Note: the PDK is modified. The flow below ran on ASAP7 with modified .lib files, in which the cells' delays, pin capacitances and power were randomly rescaled. The results are therefore not those of the original ASAP7. The other PDK files (.lef, .gds, wire RC) are unchanged.

$ cat config.mk
export PLATFORM = asap7
export DESIGN_NAME = muldiv_seq
export DESIGN_NICKNAME = d
export VERILOG_FILES = /design/src/rtl/muldiv_seq.sv
export SDC_FILE = /design/constraint.sdc
export NUM_CORES = 1
export LEC_CHECK = 0
export ABC_CLOCK_PERIOD_IN_PS = 1630
export BUFFER_PORTS_ARGS = -buffer_cell BUFx3_ASAP7_75t_R
export CORE_AREA = 1 1 30 30.2
export CORNER = TC
export CTS_CLUSTER_SIZE = 25
export DETAILED_ROUTE_END_ITERATION = 10
export DIE_AREA = 0 0 31 31.2
export GPL_TIMING_DRIVEN = 0
export PLACE_DENSITY_LB_ADDON = 0.08
export SKIP_LAST_GASP = 1
export SLEW_MARGIN = 20
export SYNTH_ARGS = -nofsm -noshare
export SYNTH_HDL_FRONTEND = slang
export SYNTH_SLANG_ARGS = --single-unit
export TC_NLDM_LIB_FILES = /design/modified/asap7sc7p5t_AO_RVT_TT_nldm_211120.lib /design/modified/asap7sc7p5t_INVBUF_RVT_TT_nldm_220122.lib /design/modified/asap7sc7p5t_OA_RVT_TT_nldm_211120.lib /design/modified/asap7sc7p5t_SIMPLE_RVT_TT_nldm_211120.lib /design/modified/asap7sc7p5t_SEQ_RVT_TT_nldm_220123.lib
$ cat constraint.sdc
# times in ps, capacitances in fF
create_clock -name clk -period 1630 [get_ports clk]
set_clock_uncertainty 15 [all_clocks]
set_input_delay 81.5 -clock clk [delete_from_list [all_inputs] [get_ports clk]]
set_output_delay 81.5 -clock clk [all_outputs]
set_load 1 [all_outputs]
$ cat src/rtl/muldiv_seq.sv
`default_nettype none
// ============================================================================
//  Module      : muldiv_seq
//  Description : Iterative radix-2 multiply/divide sequencer owning HI/LO.
//                One op per start pulse: 32 RUN iterations through a single
//                shared adder, then one FIX cycle to apply signs.
//  Ports       : clk, reset (sync, active-high)
//                start, op[2:0], a[31:0], b[31:0], cancel  -- launch inputs
//                busy                                      -- stall request
//                hi[31:0], lo[31:0]                        -- HI/LO registers
//  Revision    : 1.0 - initial release
// ============================================================================
module muldiv_seq (
    input  logic        clk,
    input  logic        reset,
    input  logic        start,
    input  logic [2:0]  op,
    input  logic [31:0] a,
    input  logic [31:0] b,
    input  logic        cancel,
    output logic        busy,
    output logic [31:0] hi,
    output logic [31:0] lo
);

    typedef enum logic [1:0] {
        IDLE = 2'd0,
        RUN  = 2'd1,
        FIX  = 2'd2
    } state_t;

    localparam logic [2:0] OP_MULT  = 3'd1;
    localparam logic [2:0] OP_MULTU = 3'd2;
    localparam logic [2:0] OP_DIV   = 3'd3;
    localparam logic [2:0] OP_DIVU  = 3'd4;
    localparam logic [2:0] OP_MTHI  = 3'd5;
    localparam logic [2:0] OP_MTLO  = 3'd6;

    state_t      state;
    state_t      state_next;

    // Multiply: acc = {partial product high, multiplier/low product}.
    // Divide:   acc = {remainder, dividend shifting into quotient}.
    logic [63:0] acc;
    logic [31:0] bmag;
    logic [4:0]  count;
    logic        is_div;
    logic        neg_res;
    logic        neg_rem;

    // ------------------------------------------------------------------
    // Launch decode
    // ------------------------------------------------------------------
    logic        is_mul_op;
    logic        is_div_op;
    logic        is_signed;
    logic        a_neg;
    logic        b_neg;
    logic [31:0] a_mag;
    logic [31:0] b_mag;
    logic        launch;
    logic        move_ok;

    assign is_mul_op = (op == OP_MULT) || (op == OP_MULTU);
    assign is_div_op = (op == OP_DIV)  || (op == OP_DIVU);
    assign is_signed = (op == OP_MULT) || (op == OP_DIV);
    assign a_neg     = is_signed & a[31];
    assign b_neg     = is_signed & b[31];
    // 0x80000000 negates to itself, which is its correct unsigned magnitude.
    assign a_mag     = a_neg ? (32'd0 - a) : a;
    assign b_mag     = b_neg ? (32'd0 - b) : b;

    // Divide by zero never launches, leaving HI/LO untouched.
    assign launch  = start && !cancel && (state == IDLE) &&
                     (is_mul_op || (is_div_op && (b != 32'd0)));
    assign move_ok = start && !cancel && (state == IDLE);

    assign busy = (state != IDLE);

    // ------------------------------------------------------------------
    // Shared adder: add for multiply, trial-subtract for divide.
    // Divide operand is the remainder already shifted left with the next
    // dividend bit (acc[63:31]); the extra top bit gives the borrow/sign.
    // ------------------------------------------------------------------
    logic [33:0] add_x;
    logic [33:0] add_y;
    logic [33:0] sum;

    assign add_x = is_div ? {1'b0, acc[63:31]} : {2'b00, acc[63:32]};
    assign add_y = is_div ? ~{2'b00, bmag}     : {2'b00, bmag};
    assign sum   = add_x + add_y + {33'd0, is_div};

    logic [63:0] prod_neg;
    assign prod_neg = 64'd0 - acc;

    // ------------------------------------------------------------------
    // FSM
    // ------------------------------------------------------------------
    always_comb begin
        state_next = state;
        case (state)
            IDLE:    if (launch) state_next = RUN;
            RUN:     if (count == 5'd31) state_next = FIX;
            FIX:     state_next = IDLE;
            default: state_next = IDLE;
        endcase
    end

    always_ff @(posedge clk) begin
        if (reset) begin
            state <= IDLE;
        end else begin
            state <= state_next;
        end
    end

    // ------------------------------------------------------------------
    // Datapath and HI/LO
    // ------------------------------------------------------------------
    always_ff @(posedge clk) begin
        if (reset) begin
            acc     <= 64'd0;
            bmag    <= 32'd0;
            count   <= 5'd0;
            is_div  <= 1'b0;
            neg_res <= 1'b0;
            neg_rem <= 1'b0;
            hi      <= 32'd0;
            lo      <= 32'd0;
        end else begin
            case (state)
                IDLE: begin
                    if (launch) begin
                        acc     <= {32'd0, a_mag};
                        bmag    <= b_mag;
                        count   <= 5'd0;
                        is_div  <= is_div_op;
                        neg_res <= a_neg ^ b_neg;
                        neg_rem <= a_neg;
                    end else if (move_ok && (op == OP_MTHI)) begin
                        hi <= a;
                    end else if (move_ok && (op == OP_MTLO)) begin
                        lo <= a;
                    end
                end
                RUN: begin
                    count <= count + 5'd1;
                    if (is_div) begin
                        if (!sum[33]) begin
                            acc <= {sum[31:0], acc[30:0], 1'b1};
                        end else begin
                            acc <= {acc[62:0], 1'b0};
                        end
                    end else begin
                        if (acc[0]) begin
                            acc <= {sum[32:0], acc[31:1]};
                        end else begin
                            acc <= {1'b0, acc[63:1]};
                        end
                    end
                end
                FIX: begin
                    if (is_div) begin
                        lo <= neg_res ? (32'd0 - acc[31:0])  : acc[31:0];
                        hi <= neg_rem ? (32'd0 - acc[63:32]) : acc[63:32];
                    end else begin
                        lo <= neg_res ? prod_neg[31:0]  : acc[31:0];
                        hi <= neg_res ? prod_neg[63:32] : acc[63:32];
                    end
                end
                default: ;
            endcase
        end
    end

endmodule
`default_nettype wire

$ cat asap7_excerpts/config.mk
# From asap7/config.mk (excerpt)
# A value set with ?= is a default, which the design's own settings replace.
export DONT_USE_CELLS          = *x1p*_ASAP7* *xp*_ASAP7*
export DONT_USE_CELLS          += SDF* ICG*
export PLACE_DENSITY ?= 0.60
export MIN_ROUTING_LAYER       ?= M2
export MIN_CLK_ROUTING_LAYER   ?= M4
export MAX_ROUTING_LAYER       ?= M7
$ cat asap7_excerpts/tech.lef
# From asap7/lef/asap7_tech_1x_201209.lef (excerpt)
LAYER M2
  TYPE ROUTING ;
  DIRECTION HORIZONTAL ;
  WIDTH 0.018 ;
  PITCH 0.045 0.036 ;
END M2
LAYER M3
  TYPE ROUTING ;
  DIRECTION VERTICAL ;
  PITCH 0.036 ;
  WIDTH 0.018 ;
END M3
LAYER M4
  TYPE ROUTING ;
  DIRECTION HORIZONTAL ;
  PITCH 0.048 ;
  WIDTH 0.024 ;
END M4
LAYER M5
  TYPE ROUTING ;
  DIRECTION VERTICAL ;
  PITCH 0.048 ;
  WIDTH 0.024 ;
END M5
LAYER M6
  TYPE ROUTING ;
  DIRECTION HORIZONTAL ;
  PITCH 0.064 ;
  WIDTH 0.032 ;
END M6
LAYER M7
  TYPE ROUTING ;
  DIRECTION VERTICAL ;
  PITCH 0.064 ;
  WIDTH 0.032 ;
  TYPE ROUTING ;
  DIRECTION VERTICAL ;
END M7
# From asap7/lef/asap7sc7p5t_28_R_1x_220121a.lef (excerpt)
SITE asap7sc7p5t
  CLASS CORE ;
  SIZE 0.054 BY 0.270 ;
END asap7sc7p5t
$ cat asap7_excerpts/setRC.tcl
# From asap7/setRC.tcl (excerpt)
# Resistance in kohm and capacitance in fF, per um of wire. Final timing uses extracted values instead.
set_layer_rc -layer M2 -resistance 4.62311E-02 -capacitance 1.84542E-01
set_layer_rc -layer M3 -resistance 3.63251E-02 -capacitance 1.53955E-01
set_layer_rc -layer M4 -resistance 2.03083E-02 -capacitance 1.89434E-01
set_layer_rc -layer M5 -resistance 1.93005E-02 -capacitance 1.71593E-01
set_layer_rc -layer M6 -resistance 1.18619E-02 -capacitance 1.76146E-01
set_layer_rc -layer M7 -resistance 1.25311E-02 -capacitance 1.47030E-01
set_wire_rc -signal -resistance 3.23151E-02 -capacitance 1.73323E-01
set_wire_rc -clock -resistance 5.13971E-02 -capacitance 1.44549E-01
$ cat asap7_excerpts/modified/cells.lib
/* modified .lib: these are not the original PDK's values */
/* An excerpt, not the whole library; the values are the modified ones that the flow read. It holds,
   for a selection of cell families, the type with the most instances after synthesis (run 1). Some
   cells of the worst setup path after synthesis (run 1) are included. Some of that path's arcs have
   their delay table, with only the index points near the path's slews and loads. Where several
   tables fit an arc's edges, the slowest sets its delay; tables that set no delay on this path are
   left out. The other tables are samples, cut to their first index points. Units and nominal
   conditions, the same in each file, are given once. Everything else is left out. */
/* /design/modified/asap7sc7p5t_AO_RVT_TT_nldm_211120.lib (modified) */
library (asap7sc7p5t_AO_RVT_TT_nldm_211120) {
  delay_model : table_lookup;
  capacitive_load_unit (1,ff);
  leakage_power_unit : "1pW";
  time_unit : "1ps";
  voltage_unit : "1V";
  input_threshold_pct_fall : 50;
  input_threshold_pct_rise : 50;
  nom_voltage : 0.7;
  output_threshold_pct_fall : 50;
  output_threshold_pct_rise : 50;
  slew_lower_threshold_pct_fall : 10;
  slew_lower_threshold_pct_rise : 10;
  slew_upper_threshold_pct_fall : 90;
  slew_upper_threshold_pct_rise : 90;
  lu_table_template (delay_template_7x7_x1) {
    variable_1 : input_net_transition;
    variable_2 : total_output_net_capacitance;
  }
  cell (AO21x1_ASAP7_75t_R) {
    area : 0.08748;
    leakage_power () {
      value : 118.906;
    }
    pin (Y) {
      direction : output;
      function : "(A1 * A2) + (B)";
    }
    pin (A1) {
      direction : input;
      capacitance : 0.44482;
    }
    pin (A2) {
      direction : input;
      capacitance : 0.456016;
    }
    pin (B) {
      direction : input;
      capacitance : 0.45659;
    }
  }
  cell (AO221x1_ASAP7_75t_R) {
    area : 0.1458;
    pin (Y) {
      direction : output;
      function : "(A1 * A2) + (B1 * B2) + (C)";
      timing () {
        related_pin : "C";
        timing_sense : positive_unate;
        timing_type : combinational;
        when : "(A1 * !A2 * B1 * !B2)";
        cell_fall (delay_template_7x7_x1) {
          index_1 ("5, 10, 20");
          index_2 ("0.72, 1.44");
          values ( \
            "34.0294, 38.1857", \
            "35.4663, 39.6409", \
            "38.3167, 42.5104" \
          );
        }
      }
    }
    pin (A1) {
      direction : input;
      capacitance : 0.377528;
    }
    pin (A2) {
      direction : input;
      capacitance : 0.350085;
    }
    pin (B1) {
      direction : input;
      capacitance : 0.414269;
    }
    pin (B2) {
      direction : input;
      capacitance : 0.387963;
    }
    pin (C) {
      direction : input;
      capacitance : 0.385326;
    }
  }
}
/* /design/modified/asap7sc7p5t_INVBUF_RVT_TT_nldm_220122.lib (modified) */
library (asap7sc7p5t_INVBUF_RVT_TT_nldm_211120) {
  lu_table_template (delay_template_7x7_x1) {
    variable_1 : input_net_transition;
    variable_2 : total_output_net_capacitance;
  }
  power_lut_template (power_template_7x7_x1) {
    variable_1 : input_transition_time;
    variable_2 : total_output_net_capacitance;
  }
  cell (BUFx2_ASAP7_75t_R) {
    area : 0.0729;
    leakage_power () {
      value : 130.969;
    }
    pin (Y) {
      direction : output;
      function : "A";
      timing () {
        related_pin : "A";
        timing_sense : positive_unate;
        timing_type : combinational;
        cell_fall (delay_template_7x7_x1) {
          index_1 ("5, 10, 20, 40, 80, 160");
          index_2 ("2.88, 5.76, 11.52");
          values ( \
            "31.2007, 38.8317, 52.8651", \
            "33.6758, 41.3077, 55.3419", \
            "38.8877, 46.4225, 60.6045", \
            "48.4613, 56.1233, 70.2139", \
            "61.6898, 69.7462, 83.9889", \
            "80.047, 88.6869, 103.29" \
          );
        }
      }
      internal_power () {
        related_pin : "A";
        rise_power (power_template_7x7_x1) {
          index_1 ("5, 10, 20");
          index_2 ("1.44, 2.88, 5.76");
          values ( \
            "0.241572, 0.253125, 0.263557", \
            "0.236506, 0.247099, 0.258913", \
            "0.22596, 0.232722, 0.240307" \
          );
        }
      }
    }
    pin (A) {
      direction : input;
      capacitance : 0.45948;
    }
  }
  cell (INVx1_ASAP7_75t_R) {
    area : 0.04374;
    leakage_power () {
      value : 29.1605;
    }
    pin (Y) {
      direction : output;
      function : "!A";
      timing () {
        related_pin : "A";
        timing_sense : negative_unate;
        timing_type : combinational;
        cell_fall (delay_template_7x7_x1) {
          index_1 ("40, 80");
          index_2 ("1.44, 2.88, 5.76");
          values ( \
            "20.8524, 28.7623, 41.0073", \
            "27.7499, 38.84, 55.1567" \
          );
        }
      }
    }
    pin (A) {
      direction : input;
      capacitance : 0.595131;
    }
  }
}
/* /design/modified/asap7sc7p5t_OA_RVT_TT_nldm_211120.lib (modified) */
library (asap7sc7p5t_OA_RVT_TT_nldm_211120) {
  lu_table_template (delay_template_7x7_x1) {
    variable_1 : input_net_transition;
    variable_2 : total_output_net_capacitance;
  }
  cell (OA211x2_ASAP7_75t_R) {
    area : 0.11664;
    leakage_power () {
      value : 109.328;
    }
    pin (Y) {
      direction : output;
      function : "(A1 * B * C) + (A2 * B * C)";
    }
    pin (A1) {
      direction : input;
      capacitance : 0.400235;
    }
    pin (A2) {
      direction : input;
      capacitance : 0.423865;
    }
    pin (B) {
      direction : input;
      capacitance : 0.322926;
    }
    pin (C) {
      direction : input;
      capacitance : 0.331652;
    }
  }
  cell (OA21x2_ASAP7_75t_R) {
    area : 0.10206;
    pin (Y) {
      direction : output;
      function : "(A1 * B) + (A2 * B)";
      timing () {
        related_pin : "B";
        timing_sense : positive_unate;
        timing_type : combinational;
        when : "(A1 * !A2)";
        cell_fall (delay_template_7x7_x1) {
          index_1 ("5, 10, 20, 40");
          index_2 ("1.44, 2.88");
          values ( \
            "20.2907, 23.8759", \
            "22.4521, 26.034", \
            "26.769, 30.3509", \
            "34.0734, 37.7915" \
          );
        }
      }
    }
    pin (A1) {
      direction : input;
      capacitance : 0.454841;
    }
    pin (A2) {
      direction : input;
      capacitance : 0.479611;
    }
    pin (B) {
      direction : input;
      capacitance : 0.469576;
    }
  }
}
/* /design/modified/asap7sc7p5t_SIMPLE_RVT_TT_nldm_211120.lib (modified) */
library (asap7sc7p5t_SIMPLE_RVT_TT_nldm_211120) {
  lu_table_template (delay_template_7x7_x1) {
    variable_1 : input_net_transition;
    variable_2 : total_output_net_capacitance;
  }
  power_lut_template (power_template_7x7_x1) {
    variable_1 : input_transition_time;
    variable_2 : total_output_net_capacitance;
  }
  cell (AND2x2_ASAP7_75t_R) {
    area : 0.08748;
    leakage_power () {
      value : 116.833;
    }
    pin (Y) {
      direction : output;
      function : "(A * B)";
    }
    pin (A) {
      direction : input;
      capacitance : 0.449493;
    }
    pin (B) {
      direction : input;
      capacitance : 0.489479;
    }
  }
  cell (AND4x1_ASAP7_75t_R) {
    area : 0.10206;
    pin (Y) {
      direction : output;
      function : "(A * B * C * D)";
      timing () {
        related_pin : "B";
        timing_sense : positive_unate;
        timing_type : combinational;
        cell_fall (delay_template_7x7_x1) {
          index_1 ("20, 40");
          index_2 ("0.72, 1.44");
          values ( \
            "31.8579, 36.1334", \
            "40.1287, 44.569" \
          );
        }
      }
    }
    pin (A) {
      direction : input;
      capacitance : 0.552997;
    }
    pin (B) {
      direction : input;
      capacitance : 0.513845;
    }
    pin (C) {
      direction : input;
      capacitance : 0.510853;
    }
    pin (D) {
      direction : input;
      capacitance : 0.528034;
    }
  }
  cell (FAx1_ASAP7_75t_R) {
    area : 0.20412;
    pin (CON) {
      direction : output;
      function : "(!A * !B) + (!A * !CI) + (!B * !CI)";
      timing () {
        related_pin : "A";
        timing_sense : negative_unate;
        timing_type : combinational;
        when : "(B * !CI)";
        cell_rise (delay_template_7x7_x1) {
          index_1 ("10, 20, 40");
          index_2 ("1.44, 2.88");
          values ( \
            "30.2858, 43.0806", \
            "33.55, 46.3958", \
            "39.6533, 52.5673" \
          );
        }
      }
    }
    pin (SN) {
      direction : output;
      function : "(A * B * !CI) + (A * !B * CI) + (!A * B * CI) + (!A * !B * !CI)";
    }
    pin (A) {
      direction : input;
      capacitance : 1.99139;
    }
    pin (B) {
      direction : input;
      capacitance : 2.17641;
    }
    pin (CI) {
      direction : input;
      capacitance : 1.62896;
    }
  }
  cell (MAJx2_ASAP7_75t_R) {
    area : 0.13122;
    leakage_power () {
      value : 167.145;
    }
    pin (Y) {
      direction : output;
      function : "(A * B) + (A * C) + (B * C)";
    }
    pin (A) {
      direction : input;
      capacitance : 0.651404;
    }
    pin (B) {
      direction : input;
      capacitance : 1.2292;
    }
    pin (C) {
      direction : input;
      capacitance : 1.04532;
    }
  }
  cell (NAND2x1_ASAP7_75t_R) {
    area : 0.08748;
    leakage_power () {
      value : 86.6737;
    }
    pin (Y) {
      direction : output;
      function : "(!A) + (!B)";
      timing () {
        related_pin : "A";
        timing_sense : negative_unate;
        timing_type : combinational;
        cell_rise (delay_template_7x7_x1) {
          index_1 ("5, 10");
          index_2 ("0.72, 1.44, 2.88");
          values ( \
            "11.8299, 15.2091, 21.8", \
            "13.7854, 17.2756, 23.8445" \
          );
        }
      }
    }
    pin (A) {
      direction : input;
      capacitance : 0.831754;
    }
    pin (B) {
      direction : input;
      capacitance : 0.831878;
    }
  }
  cell (NOR2x1_ASAP7_75t_R) {
    area : 0.08748;
    leakage_power () {
      value : 41.852;
    }
    pin (Y) {
      direction : output;
      function : "(!A * !B)";
      timing () {
        related_pin : "A";
        timing_sense : negative_unate;
        timing_type : combinational;
        cell_rise (delay_template_7x7_x1) {
          index_1 ("5, 10, 20");
          index_2 ("0.72, 1.44");
          values ( \
            "11.2054, 14.5927", \
            "13.0207, 16.4348", \
            "15.903, 19.702" \
          );
        }
      }
    }
    pin (A) {
      direction : input;
      capacitance : 1.07146;
    }
    pin (B) {
      direction : input;
      capacitance : 1.08838;
    }
  }
  cell (OR3x1_ASAP7_75t_R) {
    area : 0.08748;
    leakage_power () {
      value : 55.3204;
    }
    pin (Y) {
      direction : output;
      function : "(A) + (B) + (C)";
    }
    pin (A) {
      direction : input;
      capacitance : 0.692066;
    }
    pin (B) {
      direction : input;
      capacitance : 0.647083;
    }
    pin (C) {
      direction : input;
      capacitance : 0.647417;
    }
  }
  cell (OR4x1_ASAP7_75t_R) {
    area : 0.10206;
    pin (Y) {
      direction : output;
      function : "(A) + (B) + (C) + (D)";
      timing () {
        related_pin : "A";
        timing_sense : positive_unate;
        timing_type : combinational;
        cell_fall (delay_template_7x7_x1) {
          index_1 ("10, 20, 40");
          index_2 ("2.88, 5.76");
          values ( \
            "73.482, 92.2396", \
            "77.4141, 96.1923", \
            "87.0228, 105.816" \
          );
        }
      }
    }
    pin (A) {
      direction : input;
      capacitance : 0.697525;
    }
    pin (B) {
      direction : input;
      capacitance : 0.64567;
    }
    pin (C) {
      direction : input;
      capacitance : 0.640899;
    }
    pin (D) {
      direction : input;
      capacitance : 0.663661;
    }
  }
  cell (XNOR2x2_ASAP7_75t_R) {
    area : 0.16038;
    leakage_power () {
      value : 253.095;
    }
    pin (Y) {
      direction : output;
      function : "(A * B) + (!A * !B)";
      timing () {
        related_pin : "A";
        timing_sense : positive_unate;
        timing_type : combinational;
        when : "B";
        cell_rise (delay_template_7x7_x1) {
          index_1 ("5, 10, 20");
          index_2 ("1.44, 2.88");
          values ( \
            "23.6847, 27.6819", \
            "24.9335, 28.9302", \
            "27.3651, 31.3484" \
          );
        }
      }
      internal_power () {
        related_pin : "B";
        when : "!A";
        rise_power (power_template_7x7_x1) {
          index_1 ("5, 10");
          index_2 ("1.44, 2.88");
          values ( \
            "0.739433, 0.751269", \
            "0.733455, 0.7448" \
          );
        }
      }
    }
    pin (A) {
      direction : input;
      capacitance : 1.14773;
    }
    pin (B) {
      direction : input;
      capacitance : 1.10961;
    }
  }
}
/* /design/modified/asap7sc7p5t_SEQ_RVT_TT_nldm_220123.lib (modified) */
library (asap7sc7p5t_SEQ_RVT_TT_nldm_220123) {
  lu_table_template (delay_template_7x7) {
    variable_1 : input_net_transition;
    variable_2 : total_output_net_capacitance;
  }
  power_lut_template (passive_power_template_7x1) {
    variable_1 : input_transition_time;
  }
  cell (DFFHQNx1_ASAP7_75t_R) {
    area : 0.2916;
    leakage_power () {
      value : 167.708;
    }
    pin (QN) {
      direction : output;
      function : "IQN";
      timing () {
        related_pin : "CLK";
        timing_sense : non_unate;
        timing_type : rising_edge;
        cell_fall (delay_template_7x7) {
          index_1 ("5, 10");
          index_2 ("0.72, 1.44, 2.88, 5.76");
          values ( \
            "51.752, 57.7172, 67.1972, 81.3632", \
            "53.7342, 59.6978, 69.1787, 83.3452" \
          );
        }
      }
    }
    pin (CLK) {
      direction : input;
      capacitance : 0.465241;
      internal_power () {
        when : "(!D * !QN)";
        fall_power (passive_power_template_7x1) {
          index_1 ("5, 10");
          values ( \
            "0.74025, 0.735822" \
          );
        }
      }
    }
    pin (D) {
      direction : input;
      capacitance : 0.547646;
    }
    ff (IQN,IQNN) {
      clocked_on : "CLK";
      next_state : "!D";
    }
  }
}
# results with the modified .lib
# Word level (Yosys, flattened, before mapping)
# Index checks and enable logic that the tools add are counted.
# word_totals
ff_bits,170
in_bits,71
wordCells,84
# op_classes
addsub,8
n_eq_ne,15
muxes,27
bitwise,4
n_reduce_logical,21
# ops
op,count
$mux 32,13
$mux 64,4
$pmux 32 s2,2
$pmux 64 s2,1
$sub 1x32->32 const A,4
$sub 1x64->64 const A,1
$add 33x34->34,1
$add 34x1->34,1
$mux 34,1
$not 32->34,1
$mux 33,1
$reduce_bool 32->1,1
$pmux 5 s2,1
$eq 3x3->1 const B,3
$ne 2x2->1 const B,4
$eq 3x2->1 const B,2
$logic_and 1x1->1,6
$reduce_and 2->1,3
$reduce_bool 2->1,3
$add 5x1->5 const B,1
$eq 5x5->1 const B,1
$mux 5,1
$logic_or 1x1->1,4
$mux 2,2
11 further kinds,13

# Depth between registers and ports, before layout
# Gate-level depths: netlist (run 1).
# logic_depth
word_depth,8
mapped_depth,24

# Worst setup path before layout (run 1)
# No wires, ideal clock.
# synth_timing
kind,reg2reg
startpoint,reg is_div
endpoint,reg acc[62]
setup_ps,23.1
arrival_time_ps,1189.3
required_ps,1591.9
path_slack_ps,402.6
stages_incl_launch_ff,25
n_path_buf,11
period_less_slack_ps,1227.4
cell_sequence,DFFHQNx1 -> BUFx2 -> BUFx2 -> BUFx2 -> BUFx2 -> BUFx2 -> BUFx2 -> BUFx2 -> BUFx2 -> BUFx2 -> OR3x1 -> OA21x2 -> FAx1 -> INVx1 -> AND4x1 -> AO221x1 -> AND4x1 -> OA211x2 -> OR4x1 -> AO211x2 -> BUFx2 -> BUFx2 -> OR3x1 -> OAI21x1 -> AO211x2
# synth_via
elab_chain_len,6
word_cells_on_any_way,8
# synth_lines
item,line_no,source
start: declaration,47,logic is_div;
start signal: assignment,137,is_div <= is_div_op;
$mux 33 / $mux 34 (equally long branches),"89, 90",
$add 33x34->34,91,"assign sum = add_x + add_y + {33'd0, is_div};"
$add 34x1->34,91,
"$mux 64, on equally long branches","155, 149",
$mux 64 (*),148,if (is_div) begin
$pmux 64 s2 (*),131,case (state)
end signal: assignment,134,"acc <= {32'd0, a_mag};"
end signal: assignment,150,"acc <= {sum[31:0], acc[30:0], 1'b1};"
end signal: assignment,156,"acc <= {sum[32:0], acc[31:1]};"
end: declaration,44,logic [63:0] acc;
# Mark *: on every way between the ends. The rest lies on a longest branch, timed or not.
# A chain may end at the register's enable or synchronous reset.

# Final worst setup path (run 1)
# Same ends and word-level chain as after synthesis.

# Use of the excerpt's cells after synthesis (run 1)
# synth_cell_usage
cell,count,total_area_um2
BUFx2,302,22.016
AO21x1,215,18.808
NAND2x1,197,17.234
AND2x2,188,16.446
OA211x2,172,20.062
DFFHQNx1,170,49.572
INVx1,140,6.124
XNOR2x2,130,20.849
OA21x2,94,9.594
NOR2x1,93,8.136
OR3x1,84,7.348
AND4x1,59,6.022
AO221x1,26,3.791
OR4x1,16,1.633
MAJx2,8,1.050
FAx1,1,0.204
types not in the excerpt (21),431,56.658
total,2326,265.546

# Slew, load and delay along the worst setup path after synthesis (run 1)
# No wires, ideal clock.
# synth_path_start
kind,reg2reg
launch_clock_arrival_ps,0.0
# synth_arcs
cell,arc,edge_in_out,input_slew_ps,fanout,load_cap_fF,arc_delay_ps
DFFHQNx1,CLK->QN,rise->fall,0.0,5,2.57,63.1
BUFx2,A->Y,fall->fall,37.4,10,4.55,51.6
BUFx2,A->Y,fall->fall,29.5,10,6.07,51.8
BUFx2,A->Y,fall->fall,36.2,10,6.69,56.6
BUFx2,A->Y,fall->fall,39.4,10,7.73,60.6
BUFx2,A->Y,fall->fall,44.3,10,6.56,59.5
BUFx2,A->Y,fall->fall,39.1,10,5.01,53.7
BUFx2,A->Y,fall->fall,31.7,10,5.51,51.4
BUFx2,A->Y,fall->fall,33.7,10,4.40,49.5
BUFx2,A->Y,fall->fall,28.7,10,7.78,55.6
OR3x1,A->Y,fall->fall,44.2,1,0.46,58.9
OA21x2,B->Y,fall->fall,18.9,1,1.99,27.7
FAx1,A->CON,fall->rise,16.5,3,2.83,44.8
INVx1,A->Y,rise->fall,77.0,2,1.65,28.8
AND4x1,B->Y,fall->fall,32.6,1,0.39,35.0
AO221x1,C->Y,fall->fall,10.8,3,1.27,38.9
AND4x1,C->Y,fall->fall,18.4,2,1.03,34.1
OA211x2,A2->Y,fall->fall,16.9,2,1.29,41.4
OR4x1,A->Y,fall->fall,18.1,5,3.21,78.8
AO211x2,A1->Y,fall->fall,52.4,6,2.84,40.9
BUFx2,A->Y,fall->fall,18.6,10,5.86,46.0
BUFx2,A->Y,fall->fall,34.9,10,5.86,53.9
OR3x1,C->Y,fall->fall,35.4,1,1.03,60.4
OAI21x1,B->Y,fall->rise,25.2,1,0.68,12.9
AO211x2,A2->Y,rise->rise,24.7,1,0.55,33.3
# synth_path_end
arrival_time_ps,1189.3
required_ps,1591.9
path_slack_ps,402.6

# results with the modified .lib
==> impl_metrics.env, run 1 <==
export IMPL_grt_pass1_wl_um=13800
export IMPL_numCtsBuffers=17
export IMPL_cts_root_buf="BUFx8"
export IMPL_crit_required_ps=1718
export IMPL_layout_drive_gt1_share_pct=48.6
export IMPL_cp_depth=24
export IMPL_critPathKind="flip-flop to flip-flop"
export IMPL_crit_fanout=10
export IMPL_reg2reg_slack_ps=41
export IMPL_worstMarginPinSlew_ps=161
export IMPL_clk_path_buf_depth=2
export IMPL_holdPathStages=4
export IMPL_viasPerCell=8.41
export IMPL_ant_nets=0
export IMPL_cts_tree="built"
export IMPL_syn_inst=2326
export IMPL_drc=0
export IMPL_critPathTopFamily="buffers and inverters"
export IMPL_worstSetupStartpointType="flip-flop"
export IMPL_synth_top_area_cell="DFFHQNx1"
export IMPL_dp_hpwl_um=8150
export IMPL_nNetsFinal=2549
export IMPL_finalCriticalPeriod_ps=1589
export IMPL_fillers=4251
export IMPL_yosysMostFrequentCell="BUFx2"
export IMPL_n_antenna_cell=0
export IMPL_cp_slowest_cell="OR4x1"
export IMPL_place_ws_ps=62.5
export IMPL_cts_sinks=170
export IMPL_dr_pass1_iters=4
export IMPL_setup_viol=0
export IMPL_fin_tns_setup_ps=0
export IMPL_cellLeakagePower_nw=258
export IMPL_end_kind="flip-flop"
export IMPL_hold_violations=0
export IMPL_path_cells="BUFx2 -> BUFx2 -> BUFx2 -> BUFx2 -> BUFx2 -> BUFx2 -> BUFx2 -> BUFx2 -> BUFx2 -> OR3x1 -> OA21x2 -> FAx1 -> INVx1 -> AND4x1 -> AO221x1 -> AND4x1 -> OA211x2 -> OR4x1 -> AO211x2 -> BUFx2 -> BUFx2 -> OR3x1 -> OAI21x1 -> AO211x2"
export IMPL_syn_area_per_cell_um2=0.114
export IMPL_routedWlPerCell_um=3.65
export IMPL_drt_iter0_drc=533
export IMPL_synth_seq_cells=170
export IMPL_max_cap_violations=0
export IMPL_layout_setup_ws_ps=41.4
export IMPL_yosys_top_cells_area="DFFHQNx1 (19%), BUFx2 (8.3%), XNOR2x2 (7.9%), OA211x2 (7.6%), AO21x1 (7.1%)"
export IMPL_ys_flop_type="DFFHQNx1"
export IMPL_reg2reg_to="acc[62]"
export IMPL_gp_congestion=0.613
export IMPL_grt_max_degree=18
export IMPL_hold_path_endpoint="bmag[16]"
export IMPL_holdBufCountCts=5
export IMPL_reg2reg_depth=24
export IMPL_drv_slew=0
export IMPL_cts_setup_buffers=0
export IMPL_fmaxAchievable_mhz=629
export IMPL_synth_top_area_share_pct=18.7
export IMPL_rows=107
export IMPL_r2r_start="is_div"
export IMPL_die_area_um2=967
export IMPL_rsz0062_at_grt="false"
export IMPL_min_from="b[16]"
export IMPL_synth_nets=2398
export IMPL_multi_input_area_um2=188
export IMPL_yosys_top_cells_count="BUFx2 (302), AO21x1 (215), NAND2x1 (197)"
export IMPL_ir_worst_vdd_uv=990
export IMPL_totalWireLength_um=10100
export IMPL_initial_core_util_pct=31.8
export IMPL_cp_arrival_ps=1677
export IMPL_io_buffers=124
export IMPL_seq_area_frac_synth_pct=18.7
export IMPL_clock_latency_ps=125
export IMPL_period_share_pct=97.5
export IMPL_track_usage_pct=12.2
export IMPL_relSlewSlack_pct=49.6
export IMPL_grt_pass1_vias=19913
export IMPL_path_common_cell="BUFx2"
export IMPL_area_delta_synth_final_pct=10.2
export IMPL_die_y_um=31.2
export IMPL_async_flop_share_pct=0
export IMPL_max_stage_delay_ps=91
export IMPL_io_pins=136
export IMPL_p_per_area_nw_per_um2=1720
export IMPL_cts_reportedPaths_clkPinSlew_ps=21
export IMPL_htreeDepth=4
export IMPL_status="finished clean"
export IMPL_core_region_area_um2=836
export IMPL_num_vias=23184
export IMPL_syn_area_um2=266
export IMPL_yosys_warnings=1
export IMPL_path_buf_inv=12
export IMPL_cts_resized=0
export IMPL_die_w_um=31
export IMPL_hp_class="input pin to flip-flop"
export IMPL_grt_ovfl_total=0
export IMPL_ys_types=37
export IMPL_ff_latch_area_um2=49.6
worst max-delay path by stage:
stage,startpoint,to
floorplan,is_div,acc[62]
global placement,is_div,acc[62]
detailed placement,is_div,acc[62]
CTS,is_div,acc[62]
global route,is_div,acc[62]
finish,is_div,acc[62]
metal layers:
layer	share of wire (%)	wire length, µm	global-route usage (%)
M6	0	0	0.00639
M7	0.11	11	0.121
M2	42	4260	29.1
M5	2.3	233	2.28
M4	6.6	665	2.23
M3	49	4910	25.3
flip-flops by register name, summed over array words and instances (netlist names):
signal   cells
acc         64
bmag        32
count        5
hi          32
is_div       1
lo          32
neg_rem      1
neg_res      1
state        2
power breakdown:
group | leakage, nW | internal [W] | switching (W)
Clock | 9.39 | 0.000106 | 0.0000625
Combinational | 222 | 0.0000944 | 0.0000672
Sequential | 27.4 | 0.000168 | 0.00000406
Total | 258 | 0.000368 | 0.000134
logic make-up after synthesis:
| family | count (synthesis) | synth area share (%) |
|---|---|---|
| AOI/OAI and AO/OA | 737 | 32.5 |
| xor gates and xnor gates | 182 | 11.0 |
| DFF | 170 | 18.7 |
| and+or+nand+nor | 784 | 26.7 |
| buffers and inverters | 444 | 10.7 |
| adders and majority gates | 9 | 0.472 |
cell usage in the layout, fill, tap and decap left out, types with 16 or more instances in the layout:
cell      count
AND2x2      188
AND3x1       59
AND4x1       59
AO21x1      215
AO221x1      26
AO32x1       41
AOI211x1     57
AOI21x1      18
BUFx16f      16
BUFx2       310
BUFx3       126
DFFHQNx1    170
INVx1       140
NAND2x1     197
NOR2x1       93
OA211x2     172
OA21x2       94
OAI21x1      63
OR2x2        62
OR3x1        84
OR4x1        16
XNOR2x2     130
XOR2x2       52
cell type report:
cell class / count / area share (%)
multi-input cells: 1712 / 64.1
flip-flops and latches: 170 / 16.9
clock inverters: 14 / 0.792
well taps: 268 / 2.67
clock buffers: 18 / 1.85
plain buffers: 304 / 7.59
repair buffers: 132 / 3.91
inverters: 140 / 2.09
stage by stage:
stage	instance area (µm²)	std cells	power, W	hold slack, ps	utilization [%]
detailed placement	284	2718	0.000339	50.7	34.0
finish	293	2758	0.000502	5.32	35.0
floorplan	266	2326	0.000308	49.0	-
CTS	292	2755	0.000503	1.39	35.0
global placement	284	2718	0.000338	51.1	34.0
global route	293	2758	0.000514	0.495	35.0
worst register-to-register path, stage by stage (launching register included):
cell	delay, ps
DFFHQNx1	84
BUFx2	72
BUFx2	78
BUFx2	81
BUFx2	91
BUFx2	81
BUFx2	81
BUFx2	82
BUFx2	72
BUFx2	82
OR3x1	68
OA21x2	29
FAx1	48
INVx1	33
AND4x1	38
AO221x1	46
AND4x1	42
OA211x2	46
OR4x1	92
AO211x2	49
BUFx2	62
BUFx2	74
OR3x1	71
OAI21x1	15
AO211x2	36
No activity file was read; power rests on OpenSTA's default activity.
==> run 2, diff against run 1 <==
--- a/config.mk
+++ b/config.mk
@@ -7,11 +7,11 @@
 export LEC_CHECK = 0
 export ABC_CLOCK_PERIOD_IN_PS = 1630
 export BUFFER_PORTS_ARGS = -buffer_cell BUFx3_ASAP7_75t_R
-export CORE_AREA = 1 1 30 30.2
+export CORE_AREA = 1 1 21.8 22
 export CORNER = TC
 export CTS_CLUSTER_SIZE = 25
 export DETAILED_ROUTE_END_ITERATION = 10
-export DIE_AREA = 0 0 31 31.2
+export DIE_AREA = 0 0 22.8 23
 export GPL_TIMING_DRIVEN = 0
 export PLACE_DENSITY_LB_ADDON = 0.08
 export SKIP_LAST_GASP = 1
# results with the modified .lib
==> run 2 against run 1 <==
Global-route usage up 6.5 points. Highest routed layer is now M6. Wire length down 16%. Core utilization up 32 points. Register-to-register slack better by 21 ps. Sequential share of layout area up 0.21 points.
==> impl_metrics.env, run 2 (synthesis gave the netlist of run 1 again) <==
export IMPL_status="finished clean"
export IMPL_period_share_pct=96.2
export IMPL_cts_setup_buffers=0
export IMPL_viasPerCell=8.90
export IMPL_end_kind="flip-flop"
export IMPL_holdPathStages=4
export IMPL_critPathTopFamily="buffers and inverters"
export IMPL_cts_sinks=170
export IMPL_gp_congestion=0.660
export IMPL_numCtsBuffers=17
export IMPL_totalWireLength_um=8430
export IMPL_p_per_area_nw_per_um2=1600
export IMPL_dp_hpwl_um=6640
export IMPL_relSlewSlack_pct=50.6
export IMPL_clock_latency_ps=137
export IMPL_cp_arrival_ps=1671
export IMPL_ir_worst_vdd_uv=866
export IMPL_setup_viol=0
export IMPL_drv_slew=0
export IMPL_rsz0062_at_grt="false"
export IMPL_initial_core_util_pct=61.6
export IMPL_largest_reg_flops=64
export IMPL_p_total_w=0.000461
export IMPL_die_y_um=23
export IMPL_drc=0
export IMPL_worstSetupStartpointType="flip-flop"
export IMPL_track_usage_pct=18.7
export IMPL_grt_max_degree=19
export IMPL_crit_required_ps=1734
export IMPL_cellLeakagePower_nw=256
export IMPL_hp_class="input pin to flip-flop"
export IMPL_routedWlPerCell_um=3.17
export IMPL_rows=77
export IMPL_crit_fanout=10
export IMPL_ant_nets=0
export IMPL_cp_depth=24
export IMPL_fmaxAchievable_mhz=638
export IMPL_regMostFlops="acc"
export IMPL_layout_commonest_cell="BUFx2"
export IMPL_die_area_um2=524
export IMPL_n_antenna_cell=0
export IMPL_layout_drive_gt1_share_pct=48.9
export IMPL_core_region_area_um2=431
export IMPL_die_w_um=22.8
export IMPL_hold_violations=0
export IMPL_holdWs_ps=1.23
export IMPL_layout_common_cells="BUFx2 (324), AO21x1 (215), NAND2x1 (197)"
export IMPL_max_cap_violations=0
export IMPL_dr_pass1_iters=6
export IMPL_path_cells="BUFx2 -> BUFx2 -> BUFx2 -> BUFx2 -> BUFx2 -> BUFx2 -> BUFx2 -> BUFx2 -> BUFx2 -> OR3x1 -> OA21x2 -> FAx1 -> INVx1 -> AND4x1 -> AO221x1 -> AND4x1 -> OA211x2 -> OR4x1 -> AO211x2 -> BUFx2 -> BUFx2 -> OR3x1 -> OAI21x1 -> AO211x2"
export IMPL_cts_resized=0
export IMPL_io_pins=136
export IMPL_clk_path_buf_depth=2
export IMPL_route_m4_wl_um=1680
export IMPL_max_stage_delay_ps=94
export IMPL_nNetsFinal=2563
export IMPL_io_buffers=124
export IMPL_path_common_cell="BUFx2"
export IMPL_path_buf_inv=12
export IMPL_cts_reportedPaths_clkPinSlew_ps=29
export IMPL_grt_pass1_wl_um=12100
export IMPL_num_vias=23645
export IMPL_reg2reg_depth=24
export IMPL_drt_iter0_drc=643
export IMPL_area_delta_synth_final_pct=8.78
export IMPL_grt_pass1_vias=20189
export IMPL_worstMarginPinSlew_ps=158
export IMPL_finalCriticalPeriod_ps=1567
export IMPL_cts_tree="built"
export IMPL_critPathKind="flip-flop to flip-flop"
export IMPL_grt_ovfl_total=0
export IMPL_cts_root_buf="BUFx4"
export IMPL_htreeDepth=4
export IMPL_cp_slowest_cell="OR4x1"
export IMPL_wl_m3_um=3720
export IMPL_fin_tns_setup_ps=0
export IMPL_wirelength_m2_um=2770
==> run 2: cell types whose count changed in the layout (fill, tap and decap cells not counted) <==
cell	previous run	this run
BUFx4	0	1
CKINVDCx8	2	3
INVx5	3	4
BUFx2	310	324
INVx6	4	2
INVx2	2	0
BUFx10	0	16
INVx11	0	1
BUFx8	1	0
CKINVDCx5p33	0	1
BUFx16f	16	0
==> run 2: where the power goes <==
| group | internal (W) | leakage (nW) | switching (W) |
|---|---|---|---|
| Combinational | 0.0000949 | 223 | 0.0000647 |
| Sequential | 0.000168 | 27.4 | 0.00000424 |
| Clock | 0.0000705 | 6.34 | 0.0000590 |
| Total | 0.000333 | 256 | 0.000128 |
==> run 2: worst paths after layout <==
kind                             start      end  slack [ps]
worst max-delay path            is_div  acc[62]          63
worst min-delay path             a[14]   lo[14]           1
worst max register to register  is_div  acc[62]          63
worst min register to register   lo[9]    lo[9]          52
==> run 2: area by class of cell <==
cell class / instances / area, µm²
Buffer: 304 / 22.2
Sequential cell: 170 / 49.6
Fill cell: 2444 / 142
Clock buffer: 18 / 3.48
Inverter: 140 / 6.12
Multi-Input combinational cell: 1712 / 188
Tap cell: 154 / 4.49
Timing Repair Buffer: 146 / 12.5
Clock inverter: 14 / 2.90
==> run 2: timing repair <==
item	CTS	global route
endpoints found under the hold margin	16	3
endpoints found under the setup margin	0	0
hold buffers	20	2
==> run 2: layer usage <==
metal	up-vias	global-route usage, %	share of wire [%]
M1	8386	-	-
M2	12412	43.5	33
M3	2563	35.0	44
M4	276	9.48	20
M5	8	3.90	3.0
M6	0	0	0.059
M7	-	0	0
==> run 2: per-stage QoR <==
stage | area, µm² | setup slack (ps) | utilization (%) | cells
floorplan | 266 | 403 | - | 2326
global placement | 281 | 119 | 65.2 | 2604
detailed placement | 281 | 104 | 65.2 | 2604
CTS | 289 | 98.0 | 67.0 | 2656
global route | 289 | 45.5 | 67.0 | 2658
finish | 289 | 62.8 | 67.0 | 2658
==> run 2: worst min-delay path, cell delays in order <==
cell      delay (ps)
BUFx3             30
NAND2x1           18
OA211x2           30
AOI211x1          12
==> run 3, diff against run 2 <==
--- a/config.mk
+++ b/config.mk
@@ -7,13 +7,13 @@
 export LEC_CHECK = 0
 export ABC_CLOCK_PERIOD_IN_PS = 1630
 export BUFFER_PORTS_ARGS = -buffer_cell BUFx3_ASAP7_75t_R
-export CORE_AREA = 1 1 21.8 22
+export CORE_AREA = 1 1 27.9 17.4
 export CORNER = TC
 export CTS_CLUSTER_SIZE = 25
 export DETAILED_ROUTE_END_ITERATION = 10
-export DIE_AREA = 0 0 22.8 23
+export DIE_AREA = 0 0 28.9 18.4
 export GPL_TIMING_DRIVEN = 0
-export PLACE_DENSITY_LB_ADDON = 0.08
+export PLACE_DENSITY = 0.82
 export SKIP_LAST_GASP = 1
 export SLEW_MARGIN = 20
 export SYNTH_ARGS = -nofsm -noshare
# results with the modified .lib
==> run 3 against run 2 <==
Sequential share of layout area is essentially flat. Global-route usage grew 0.78 points. Via count grew 2.5%. Core utilization shrank 0.41 points. First-iteration DRC count grew 5.0%. Power grew 8.8%. Clock power grew 29%. Largest cell class unchanged. Largest power group unchanged.
==> impl_metrics.env, run 3 (synthesis gave the netlist of run 1 again) <==
export IMPL_track_usage_pct=19.5
export IMPL_largest_reg_flops=64
export IMPL_htreeDepth=4
export IMPL_ir_worst_vdd_uv=1090
export IMPL_drv_slew=0
export IMPL_grt_max_degree=18
export IMPL_routedWlPerCell_um=3.39
export IMPL_fmaxAchievable_mhz=641
export IMPL_layout_common_cells="BUFx2 (307), AO21x1 (215), NAND2x1 (197)"
export IMPL_grt_pass1_vias=21048
export IMPL_cts_reportedPaths_clkPinSlew_ps=21
export IMPL_critPathKind="flip-flop to flip-flop"
export IMPL_internal_power_w=0.000367
export IMPL_grt_pass1_wl_um=12600
export IMPL_p_comb_share_pct=32.3
export IMPL_cts_sinks=170
export IMPL_multi_input_area_um2=188
export IMPL_io_pins=136
export IMPL_holdPathStages=4
export IMPL_relSlewSlack_pct=45.1
export IMPL_place_ws_ps=133
export IMPL_initial_core_util_pct=61.1
export IMPL_holdWs_ps=8.70
export IMPL_dp_hpwl_um=7120
export IMPL_switching_share_pct=26.7
export IMPL_cts_tree="built"
export IMPL_status="finished clean"
export IMPL_cts_setup_buffers=0
export IMPL_end_kind="flip-flop"
export IMPL_cellLeakagePower_nw=258
export IMPL_ff_latch_area_um2=49.6
export IMPL_drc=0
export IMPL_layout_setup_ws_ps=69.8
export IMPL_n_antenna_cell=0
export IMPL_gp_congestion=0.727
export IMPL_hp_class="input pin to flip-flop"
export IMPL_layout_commonest_cell="BUFx2"
export IMPL_drt_iter0_drc=675
export IMPL_worstMarginPinSlew_ps=176
export IMPL_layout_drive_gt1_share_pct=48.5
export IMPL_io_buffers=124
export IMPL_dr_pass1_iters=5
export IMPL_placed_area_um2=281
export IMPL_fin_area_um2=290
export IMPL_worstSetupStartpointType="flip-flop"
export IMPL_num_vias=24247
export IMPL_max_cap_violations=0
export IMPL_clock_latency_ps=122
export IMPL_cp_arrival_ps=1646
export IMPL_fin_tns_setup_ps=0
export IMPL_reg2reg_depth=24
export IMPL_p_clk_share_pct=33.5
export IMPL_totalWireLength_um=8940
export IMPL_finalCriticalPeriod_ps=1560
export IMPL_hold_violations=0
export IMPL_numCtsBuffers=17
export IMPL_grt_ovfl_total=0
export IMPL_rsz0062_at_grt="false"
export IMPL_p_per_area_nw_per_um2=1730
export IMPL_rows=60
export IMPL_period_share_pct=95.7
export IMPL_viasPerCell=9.19
export IMPL_die_w_um=28.9
export IMPL_ant_nets=0
export IMPL_fillers=2306
export IMPL_crit_required_ps=1715
export IMPL_die_y_um=18.4
export IMPL_die_area_um2=532
export IMPL_cts_root_buf="BUFx8"
export IMPL_switchingPower_w=0.000134
export IMPL_setup_viol=0
export IMPL_crit_fanout=10
export IMPL_regMostFlops="acc"
export IMPL_seq_power_share_pct=34.3
export IMPL_clk_path_buf_depth=2
export IMPL_area_delta_synth_final_pct=9.04
export IMPL_nNetsFinal=2546
export IMPL_core_region_area_um2=435
## run 3: cell types whose count changed in the layout (fill, tap and decap cells not counted), moves of 2 or more
cell | previous run | this run
BUFx16f | 0 | 16
CKINVDCx6p67 | 1 | 3
INVx4 | 1 | 4
BUFx2 | 324 | 307
BUFx10 | 16 | 0
INVx5 | 4 | 0
## run 3: stage by stage
| step | cells | util (%) | total power [W] |
|---|---|---|---|
| 4_1_cts | 2638 | 66.6 | 0.000496 |
| 5_1_grt | 2638 | 66.6 | 0.000506 |
| 6_report | 2638 | 66.6 | 0.000502 |
| 2_1_floorplan | 2326 | - | 0.000308 |
| 3_3_place_gp | 2601 | 64.6 | 0.000334 |
| 3_5_place_dp | 2601 | 64.6 | 0.000335 |
## run 3: final cells by class
cell class | instances | area share (%)
Clock inverter | 14 | 1.03
Buffer | 304 | 7.66
Tap cell | 151 | 1.52
Timing Repair Buffer | 129 | 3.87
Multi-Input combinational cell | 1712 | 64.8
Clock buffer | 18 | 1.87
Sequential cell | 170 | 17.1
Inverter | 140 | 2.11
## run 3: final timing paths
kind                              from        to  slack, ps
worst max-delay path            is_div   acc[62]         70
worst min-delay path             b[27]  bmag[27]          9
worst max register to register  is_div   acc[62]         70
worst min register to register  lo[23]    lo[23]         52
## run 3: per-layer routing
metal | global-route usage, % | wire (µm) | vias to the layer above
M1 | - | - | 8352
M2 | 44.6 | 2730 | 12355
M3 | 30.5 | 3360 | 3047
M4 | 18.6 | 2490 | 421
M5 | 3.41 | 242 | 72
M6 | 0.965 | 113 | 0
M7 | 0 | 0 | -
## run 3: critical path, stage by stage, from the launching register on
cell and delay [ps]:
DFFHQNx1 77, BUFx2 70, BUFx2 80, BUFx2 82, BUFx2 79, BUFx2 81, BUFx2 74, BUFx2 66
BUFx2 63, BUFx2 76, OR3x1 71, OA21x2 29, FAx1 54, INVx1 32, AND4x1 39, AO221x1 43
AND4x1 39, OA211x2 52, OR4x1 91, AO211x2 52, BUFx2 64, BUFx2 74, OR3x1 70, OAI21x1 14
AO211x2 35
## run 3: what timing repair did
action | CTS | global route
resized for setup | 0 | 0
hold buffers | 5 | 0
endpoints found under the hold margin | 5 | 0
## run 3: power by group through the flow
stage / combinational (W) / sequential (W) / clock (W)
global route: 0.000164 / 0.000172 / 0.000170
CTS: 0.000158 / 0.000172 / 0.000166
floorplan: 0.000130 / 0.000178 / 0
detailed placement: 0.000157 / 0.000179 / 0
global placement: 0.000155 / 0.000179 / 0
finish: 0.000162 / 0.000172 / 0.000168
